===== config.mk =====
export PLATFORM = ihp-sg13g2
export DESIGN_NAME = cut_io_sequencer
export DESIGN_NICKNAME = d
export VERILOG_FILES = /design/src/rtl/cut_seq_pkg.sv /design/src/rtl/cut_io_sequencer_tick_gen.sv /design/src/rtl/cut_io_sequencer.sv
export SDC_FILE = /design/constraint.sdc
export NUM_CORES = 1
export LEC_CHECK = 0
export BUFFER_PORTS_ARGS = -buffer_cell sg13g2_buf_2
export CORE_MARGIN = 20
export CORE_UTILIZATION = 45
export DETAILED_ROUTE_END_ITERATION = 10
export HOLD_SLACK_MARGIN = 0.15
export PLACE_DENSITY = 0.68
export SYNTH_ARGS = -nofsm -noshare
export SYNTH_HDL_FRONTEND = slang
export SYNTH_SLANG_ARGS = --single-unit
export TNS_END_PERCENT = 50

===== constraint.sdc =====
create_clock -name clk -period 1.1 [get_ports clk]
set_input_delay 0.275 -clock clk [delete_from_list [all_inputs] [get_ports clk]]
set_output_delay 0.275 -clock clk [all_outputs]
set_load 0.01 [all_outputs]

===== src/rtl/cut_seq_pkg.sv =====
// Shared types and width helpers for the CUT I/O sequencer.
package cut_seq_pkg;

  typedef enum logic [2:0] {
    ST_IDLE    = 3'd0,
    ST_WAIT    = 3'd1,
    ST_LOAD    = 3'd2,
    ST_COMPUTE = 3'd3,
    ST_RESULT  = 3'd4,
    ST_DRAIN   = 3'd5
  } seq_state_e;

  localparam int DEF_IN_DEPTH       = 48;
  localparam int DEF_OUT_DEPTH      = 16;
  localparam int DEF_COMPUTE_CYCLES = 12;
  localparam int DEF_DIV            = 1;

  // Counter/address width for a range of n values; never narrower than one bit.
  function automatic int addr_w(input int n);
    return (n < 2) ? 1 : $clog2(n);
  endfunction

endpackage


===== src/rtl/cut_io_sequencer_tick_gen.sv =====
// Free-running clock-enable divider: cut_tick is high on the last count of every DIV cycles.
module cut_tick_gen
  import cut_seq_pkg::*;
#(
  parameter int DIV = DEF_DIV
) (
  input  logic clk,
  input  logic rst,
  output logic cut_tick
);

  localparam int DW = addr_w(DIV);
  localparam logic [DW-1:0] CNT_LAST = DW'(DIV - 1);

  logic [DW-1:0] cnt_q, cnt_d;

  always_comb begin
    cnt_d = (cnt_q == CNT_LAST) ? '0 : cnt_q + DW'(1);
  end

  always_ff @(posedge clk or negedge rst) begin
    if (!rst) cnt_q <= '0;
    else      cnt_q <= cnt_d;
  end

  assign cut_tick = (cnt_q == CNT_LAST);

endmodule


===== src/rtl/cut_io_sequencer.sv =====
// Batch I/O sequencer for the CUT wrapper: collect, load, compute, capture, drain.
// Optional CUT_SEQ_BATCH_CNT_EN adds a 16-bit completed-batch counter output.
module cut_io_sequencer
  import cut_seq_pkg::*;
#(
  parameter int IN_DEPTH       = DEF_IN_DEPTH,
  parameter int OUT_DEPTH      = DEF_OUT_DEPTH,
  parameter int COMPUTE_CYCLES = DEF_COMPUTE_CYCLES,
  parameter int DIV            = DEF_DIV
) (
  input  logic                         clk,
  input  logic                         rst,
  input  logic                         val_input,
  input  logic                         abort,
  output logic                         re_i,
  output logic [addr_w(IN_DEPTH)-1:0]  in_addr,
  output logic                         cut_tick,
  output logic                         load_input,
  output logic                         load_result,
  output logic                         we,
  output logic [addr_w(OUT_DEPTH)-1:0] out_addr,
  output logic                         busy,
  output logic                         done,
  output logic                         overrun
`ifdef CUT_SEQ_BATCH_CNT_EN
  ,
  output logic [15:0]                  batch_cnt
`endif
);

  localparam int IN_AW  = addr_w(IN_DEPTH);
  localparam int OUT_AW = addr_w(OUT_DEPTH);
  localparam int CMP_W  = addr_w(COMPUTE_CYCLES);
  localparam logic [IN_AW-1:0]  IN_LAST  = IN_AW'(IN_DEPTH - 1);
  localparam logic [OUT_AW-1:0] OUT_LAST = OUT_AW'(OUT_DEPTH - 1);
  localparam logic [CMP_W-1:0]  CMP_LAST = CMP_W'(COMPUTE_CYCLES - 1);

  seq_state_e        state_q, state_d;
  logic [IN_AW-1:0]  in_addr_q, in_addr_d;
  logic [OUT_AW-1:0] out_addr_q, out_addr_d;
  logic [CMP_W-1:0]  cmp_cnt_q, cmp_cnt_d;
  logic re_i_q, re_i_d, load_input_q, load_input_d, load_result_q, load_result_d;
  logic we_q, we_d, busy_q, busy_d, done_q, done_d, overrun_q, overrun_d;

  cut_tick_gen #(.DIV(DIV)) u_tick_gen (
    .clk      (clk),
    .rst      (rst),
    .cut_tick (cut_tick)
  );

  always_comb begin
    state_d    = state_q;
    in_addr_d  = in_addr_q;
    out_addr_d = out_addr_q;
    cmp_cnt_d  = cmp_cnt_q;
    done_d     = 1'b0;
    // Words offered while the FIFO is not being read are dropped and flagged.
    overrun_d  = overrun_q | (val_input & ~re_i_q);

    unique case (state_q)
      ST_IDLE: begin
        if (val_input) begin
          if (in_addr_q == IN_LAST) begin
            in_addr_d = '0;
            state_d   = ST_WAIT;
          end else begin
            in_addr_d = in_addr_q + IN_AW'(1);
          end
        end
      end
      ST_WAIT: begin
        if (cut_tick) state_d = ST_LOAD;
      end
      ST_LOAD: begin
        cmp_cnt_d = '0;
        state_d   = ST_COMPUTE;
      end
      ST_COMPUTE: begin
        if (cut_tick) begin
          if (cmp_cnt_q == CMP_LAST) begin
            cmp_cnt_d = '0;
            state_d   = ST_RESULT;
          end else begin
            cmp_cnt_d = cmp_cnt_q + CMP_W'(1);
          end
        end
      end
      ST_RESULT: begin
        out_addr_d = '0;
        state_d    = ST_DRAIN;
      end
      ST_DRAIN: begin
        if (out_addr_q == OUT_LAST) begin
          out_addr_d = '0;
          done_d     = 1'b1;
          state_d    = ST_IDLE;
        end else begin
          out_addr_d = out_addr_q + OUT_AW'(1);
        end
      end
      default: state_d = ST_IDLE;
    endcase

    if (abort) begin
      state_d    = ST_IDLE;
      in_addr_d  = '0;
      out_addr_d = '0;
      cmp_cnt_d  = '0;
      done_d     = 1'b0;
      overrun_d  = 1'b0;
    end

    // Strobes decoded from the next state so they register in step with it.
    re_i_d        = (state_d == ST_IDLE);
    load_input_d  = (state_d == ST_LOAD);
    load_result_d = (state_d == ST_RESULT);
    we_d          = (state_d == ST_DRAIN);
    busy_d        = (state_d != ST_IDLE);
  end

  always_ff @(posedge clk or negedge rst) begin
    if (!rst) begin
      state_q       <= ST_IDLE;
      in_addr_q     <= '0;
      out_addr_q    <= '0;
      cmp_cnt_q     <= '0;
      re_i_q        <= 1'b1;
      load_input_q  <= 1'b0;
      load_result_q <= 1'b0;
      we_q          <= 1'b0;
      busy_q        <= 1'b0;
      done_q        <= 1'b0;
      overrun_q     <= 1'b0;
    end else begin
      state_q       <= state_d;
      in_addr_q     <= in_addr_d;
      out_addr_q    <= out_addr_d;
      cmp_cnt_q     <= cmp_cnt_d;
      re_i_q        <= re_i_d;
      load_input_q  <= load_input_d;
      load_result_q <= load_result_d;
      we_q          <= we_d;
      busy_q        <= busy_d;
      done_q        <= done_d;
      overrun_q     <= overrun_d;
    end
  end

`ifdef CUT_SEQ_BATCH_CNT_EN
  logic [15:0] batch_cnt_q, batch_cnt_d;

  always_comb begin
    batch_cnt_d = done_d ? batch_cnt_q + 16'd1 : batch_cnt_q;
  end

  always_ff @(posedge clk or negedge rst) begin
    if (!rst) batch_cnt_q <= '0;
    else      batch_cnt_q <= batch_cnt_d;
  end

  assign batch_cnt = batch_cnt_q;
`endif

  assign re_i        = re_i_q;
  assign in_addr     = in_addr_q;
  assign out_addr    = out_addr_q;
  assign load_input  = load_input_q;
  assign load_result = load_result_q;
  assign we          = we_q;
  assign busy        = busy_q;
  assign done        = done_q;
  assign overrun     = overrun_q;

endmodule

### Yosys cells after proc, flatten, opt, wreduce, memory -nomap -nowiden

Index checks and enable logic that the tools add are counted.

* logic and storage cells: 65
* flip-flop bits (word level): 25
* bits of input ports: 4

* add/sub/neg operators: 4
* bitwise operators: 4
* multiplexer cells: 24
* reduce and logical (&&, ||, !) cells: 9
* equality and inequality tests: 12

Operator list (count)
* two-way mux 6 bit: 4
* two-way mux 3 bit: 7
* two-way mux 4 bit: 5
* one-hot mux 3 bit (6 select lines): 1
* one-hot mux 4 bit (2 select lines): 2
* == test 3 bit (second input constant): 4
* == test 3 x 2 -> 1 bit (second input constant): 3
* nonzero test 3 bit: 3
* adder 4 x 1 -> 4 bit (second input constant): 2
* == test 4 bit (second input constant): 2
* adder 6 x 1 -> 6 bit (second input constant): 1
* == test 6 bit (second input constant): 1
* zero test 3 bit: 2
* two-way mux 1 bit: 5
* AND reduction 2 bit: 2
* nonzero test 2 bit: 2
* == test 3 x 1 -> 1 bit (second input constant): 1
* != test 3 bit (second input constant): 1
* inverter 1 bit: 2
* adder 1 bit (second input constant): 1
* bitwise AND 1 bit: 1
* OR 1 bit: 1

### Depth between registers and ports, before layout

* depth after elaboration: 6
* gate-level depth with buffers: 5
* mapped depth without buffers: 4

### Cells and area by module

From an unflattened synthesis, not the netlist that was laid out.

* cell total of the unflattened synthesis: 132
* area total of the unflattened synthesis: 2188.1 um2

By module, submodules not included
* cut_io_sequencer: times used 1, cells an instance 130, area an instance 2173.5 um2, sequential area each 1175.7 um2
* cut_tick_gen: times used 1, cells an instance 2, area an instance 14.5 um2, sequential area each 0.0 um2

### Least setup slack after synthesis

Ideal clock, no wire load.

* kind: register -> register
* from: register in_addr_q[1], in the netlist in_addr[1]
* to: register in_addr_q[4], in the netlist in_addr[4]
* setup time: 0.126 ns
* stages on the path, launching flop included: 5
* arrival: 0.705 ns
* path slack: 0.270 ns
* period minus slack after synthesis: 0.830 ns
* cells stage by stage: dfrbpq_1 -> nand4_1 -> nor4_2 -> nand3b_1 -> a21oi_1

* cells in the longest elaborated chain, start to end: 5
* elaborated cells on any way between the ends: 6
* classes of those cells: 1 x add/sub; 1 x eq/ne; 4 x mux

RTL lines
* start: declaration: RTL line cut_io_sequencer.sv:39 `logic [IN_AW-1:0] in_addr_q, in_addr_d;`
* start signal: assignment: RTL line cut_io_sequencer.sv:136 `in_addr_q <= in_addr_d;`
* adder 6 x 1 -> 6 bit / == test 6 bit (equally long branches): RTL line cut_io_sequencer.sv:67, cut_io_sequencer.sv:63
* two-way mux 6 bit (*): RTL line cut_io_sequencer.sv:63 `if (in_addr_q == IN_LAST) begin`
* two-way mux 6 bit (*): RTL line cut_io_sequencer.sv:62 `if (val_input) begin`
* two-way mux 6 bit (*): RTL line cut_io_sequencer.sv:60 `unique case (state_q)`
* two-way mux 6 bit (*): RTL line cut_io_sequencer.sv:104 `if (abort) begin`

Mark *: on every way between the ends. The rest lies on a longest branch, timed or not. The select of a mux whose other input is x is not followed.
A chain may end at the register's enable or synchronous reset.

### Worst setup path after layout

* from: register state_q[1]
* to: register busy_q, in the netlist busy

* cells in the longest elaborated chain, start to end: 5
* elaborated cells on any way between the ends: 15
* classes of those cells: 5 x eq/ne; 8 x mux; 2 x reduce/logical

RTL lines
* start: declaration: RTL line cut_io_sequencer.sv:38 `seq_state_e state_q, state_d;`
* start signal: assignment: RTL line cut_io_sequencer.sv:135 `state_q <= state_d;`
* two-way mux 3 bit, on equally long branches: RTL line cut_io_sequencer.sv:80, cut_io_sequencer.sv:63
* two-way mux 3 bit, on equally long branches: RTL line cut_io_sequencer.sv:79, cut_io_sequencer.sv:62
* one-hot mux 3 bit (6 select lines) (*): RTL line cut_io_sequencer.sv:60
* two-way mux 3 bit (*): RTL line cut_io_sequencer.sv:104
* nonzero test 3 bit (*): RTL line cut_io_sequencer.sv:118 `busy_d = (state_d != ST_IDLE);`
* named net busy_d: RTL line cut_io_sequencer.sv:43 `logic we_q, we_d, busy_q, busy_d, done_q, done_d, overrun_q, overrun_d;`
* end signal: assignment: RTL line cut_io_sequencer.sv:143 `busy_q <= busy_d;`
* end: declaration: RTL line cut_io_sequencer.sv:43

The timed path passes the listed nets; every way through them passes the cells marked *.

==> metrics.txt <==
# TYPE chip_impl_metric gauge
chip_impl_metric{name="worst_hold_path.num_cells",unit=""} 2
chip_impl_metric{name="ctsHtreeMaxLevel",unit=""} 2
chip_impl_metric{name="register_area",unit="µm²"} 1180
chip_impl_info{name="run_status",value="finished clean"} 1
chip_impl_metric{name="core_area",unit="µm²"} 4350
chip_impl_info{name="grt_setup_unrepaired",value="no"} 1
chip_impl_metric{name="final_period_minus_worst_setup_slack",unit="ns"} 0.961
chip_impl_metric{name="chipHeight",unit="µm"} 108
chip_impl_info{name="worst_reg2reg_path_endpoint",value="busy"} 1
chip_impl_metric{name="stdcell_area",unit="µm²"} 2330
chip_impl_info{name="hold_path_startpoint",value="abort"} 1
chip_impl_metric{name="detail_route.iter0.violations",unit=""} 52
chip_impl_metric{name="routed_via_density",unit=""} 5.97
chip_impl_metric{name="layout-drive-gt1-share",unit=""} 0.201
chip_impl_metric{name="grt_max_degree",unit=""} 9
chip_impl_info{name="worst_setup_path_start_kind",value="register"} 1
chip_impl_metric{name="achievable-frequency",unit="GHz"} 1.04
chip_impl_metric{name="via_total_after_detailed_routing",unit=""} 889
chip_impl_metric{name="rrSetupSlack",unit="ns"} 0.14
chip_impl_metric{name="p_leak",unit="µW"} 0.133
chip_impl_metric{name="synth-warning-count",unit=""} 1
chip_impl_metric{name="slew_headroom",unit=""} 0.906
chip_impl_info{name="yosys-top-cells-count",value="dfrbpq_1 (24), nor2_1 (16), nand2_1 (9)"} 1
chip_impl_metric{name="well_tap_count",unit=""} 0
chip_impl_metric{name="cts_made_buffers",unit=""} 5
chip_impl_metric{name="starting_density_of_the_core",unit=""} 0.476
chip_impl_metric{name="cp.arrival",unit="ns"} 1.04
chip_impl_metric{name="place.port_buffers",unit=""} 20
chip_impl_metric{name="fanout_violations",unit=""} 0
chip_impl_metric{name="netlist_instances",unit=""} 119
chip_impl_info{name="min_path_type",value="primary input to register"} 1
chip_impl_metric{name="antenna_cells_inserted",unit=""} 0
chip_impl_info{name="routed.top_layer",value="Metal4"} 1
chip_impl_metric{name="chipWidth",unit="µm"} 108
chip_impl_metric{name="clock-skew-final",unit="ns"} 0.00758
chip_impl_metric{name="clkSinkCount",unit=""} 24
chip_impl_info{name="ys_dominant_reg_cell",value="dfrbpq_1"} 1
chip_impl_metric{name="synthToLayoutAreaGrowth",unit="%"} 12.6
chip_impl_metric{name="yosysUniqueCellTypes",unit=""} 25
chip_impl_metric{name="fillerInstances",unit=""} 257
chip_impl_metric{name="ys_seq_elements",unit=""} 24
chip_impl_metric{name="wl_metal2",unit="µm"} 2010
chip_impl_metric{name="cp_data_required_time",unit="ns"} 1.18
chip_impl_metric{name="drt_wl_total",unit="µm"} 3470
chip_impl_metric{name="num_rows",unit=""} 17
chip_impl_metric{name="rr_worst_depth",unit=""} 4
chip_impl_info{name="holdPathEnd",value="in_addr[4]"} 1
chip_impl_metric{name="place.gp.congestion",unit=""} 0.482
chip_impl_metric{name="drc_errors_left",unit=""} 0
chip_impl_metric{name="dpl_cell_area",unit="µm²"} 2290
chip_impl_metric{name="route.metal4.wl",unit="µm"} 25
chip_impl_info{name="worstSetupEndpointType",value="register"} 1
chip_impl_info{name="clockRootBuffer",value="buf_2"} 1
chip_impl_metric{name="yosysSeqAreaShare",unit=""} 0.567
chip_impl_metric{name="drt.antenna.violating_nets",unit=""} 0
chip_impl_metric{name="nNetsFinal",unit=""} 155
chip_impl_info{name="synth.area.top_cells",value="dfrbpq_1 (57%), nor2_1 (5.6%), a21oi_1 (3.5%)"} 1
chip_impl_metric{name="drt_pass1_iterations",unit=""} 4
chip_impl_metric{name="combined_area_of_the_multi_input_logic_cells",unit="µm²"} 836
chip_impl_metric{name="design.die.area",unit="µm²"} 11600
chip_impl_metric{name="cts-resized-gates",unit=""} 0
chip_impl_metric{name="first_global_vias",unit=""} 917
chip_impl_info{name="yosys.cell_count.top_type",value="dfrbpq_1"} 1
chip_impl_metric{name="post-synth-top-area-fraction",unit=""} 0.567
chip_impl_metric{name="grt_first_pass_wirelength",unit="µm"} 5670
chip_impl_metric{name="report.final.setup_viol",unit=""} 0
chip_impl_metric{name="io_pins",unit=""} 22
chip_impl_metric{name="cts_buffer_depth",unit=""} 2
chip_impl_metric{name="drt-wirelength-per-cell",unit="µm"} 23.3
chip_impl_metric{name="finalHoldViolCount",unit=""} 0
chip_impl_metric{name="cts.repair_timing.setup_buffer_count",unit=""} 0
chip_impl_metric{name="grt_antenna_before_repair",unit=""} 0
chip_impl_metric{name="timing_max_transition_violations_final",unit=""} 0
chip_impl_metric{name="synth_area",unit="µm²"} 2070
chip_impl_metric{name="cts.clk_slew.worst_paths",unit="ns"} 0.07
chip_impl_metric{name="irDropWorstVdd",unit="mV"} 2.98
chip_impl_info{name="yosys.area.top_type",value="dfrbpq_1"} 1
chip_impl_metric{name="synth.net_count",unit=""} 123
chip_impl_metric{name="totalNegativeSetupSlack",unit="ns"} 0
chip_impl_metric{name="tightest_slew",unit="ns"} 0.235
chip_impl_metric{name="critical_path.max_fanout",unit=""} 8
chip_impl_metric{name="track_usage",unit=""} 0.0454
chip_impl_metric{name="power_density",unit="nW/µm²"} 641
chip_impl_metric{name="grt_overflow_total",unit=""} 0
chip_impl_metric{name="post_cts_hold_buffer_count",unit=""} 0
chip_impl_info{name="clock_tree_from_tritoncts",value="done"} 1
chip_impl_metric{name="hpwl",unit="µm"} 2670
chip_impl_info{name="path_class",value="register to register"} 1
chip_impl_metric{name="syn_avg_cell_area",unit="µm²"} 17.4
chip_impl_metric{name="final_cycle_utilization_of_the_critical_path",unit=""} 0.873
chip_impl_metric{name="clkLatencyLatePin",unit="ns"} 0.20
chip_impl_info{name="r2r-start",value="state_q[1]"} 1
chip_impl_metric{name="max_cap_viol_count",unit=""} 0
chip_impl_metric{name="wl_metal3",unit="µm"} 1430
==> area by class of cell <==
class | count | share of cell area
Multi-Input combinational cell | 86 | 0.358
Inverter | 4 | 0.00933
Sequential cell | 24 | 0.504
Timing Repair Buffer | 29 | 0.106
Clock buffer | 5 | 0.0194
Tie cell | 1 | 0.00311
==> flip-flops by register name, summed over array words and instances (netlist names) <==
signal / count
out_addr: 4
we: 1
state_q: 3
re_i: 1
busy: 1
load_result: 1
load_input: 1
in_addr: 6
done: 1
overrun: 1
cmp_cnt_q: 4
==> stage by stage <==
stage	worst slack, ns	cells	util	hold WS [ns]	total power [µW]
floorplan	0.270	119	-	0.287	1230
global placement	0.166	144	0.526	0.271	1260
detailed placement	0.147	144	0.526	0.283	1260
CTS	0.138	149	0.537	0.226	1510
global route	0.0273	149	0.537	0.225	1540
finish	0.139	149	0.537	0.240	1500
==> worst max-delay path: stages, from the launching register on <==
cell,delay (ns)
dfrbpq_1,0.26
nand2b_2,0.20
nor2_1,0.17
a22oi_1,0.15
nand2_1,0.06
==> routing by layer <==
metal / up-vias / global-route usage
Metal1: 486 / -
Metal2: 393 / 0.121
Metal3: 10 / 0.0674
Metal4: 0 / 0
Metal5: - / 0
==> where the power goes <==
group | internal (µW) | switching, µW
Clock | 91.0 | 170
Sequential | 1180 | 6.82
Combinational | 18.4 | 29.9
==> logic make-up after synthesis <==
group / synth area share
other: 0.00350
flip-flops: 0.567
XOR/XNOR: 0.0280
AND/OR/NAND/NOR: 0.283
AO/OA/AOI/OAI: 0.0927
buffers and inverters: 0.0254
==> layout by cell type, fill, tap and decap left out, drive strengths merged, types with 3 or more instances in the layout <==
cell	n
dfrbpq	24
and2	5
buf	34
nand3b	4
nor2	16
nor4	5
nor2b	3
nand2b	11
xor2	3
inv	4
nand2	9
a22oi	6
o21ai	3
nor3	3
a21oi	8
nand3	4
==> worst max-delay path by stage <==
stage | from | cells after the start | slack, ns | to
floorplan | in_addr[1] | 4 | 0.27 | in_addr[4]
global placement | val_input | 5 | 0.17 | in_addr[2]
detailed placement | val_input | 5 | 0.15 | in_addr[5]
CTS | in_addr[2] | 4 | 0.14 | in_addr[5]
global route | in_addr[0] | 4 | 0.03 | busy
finish | state_q[1] | 4 | 0.14 | busy
(Power assumes the default switching activity.)
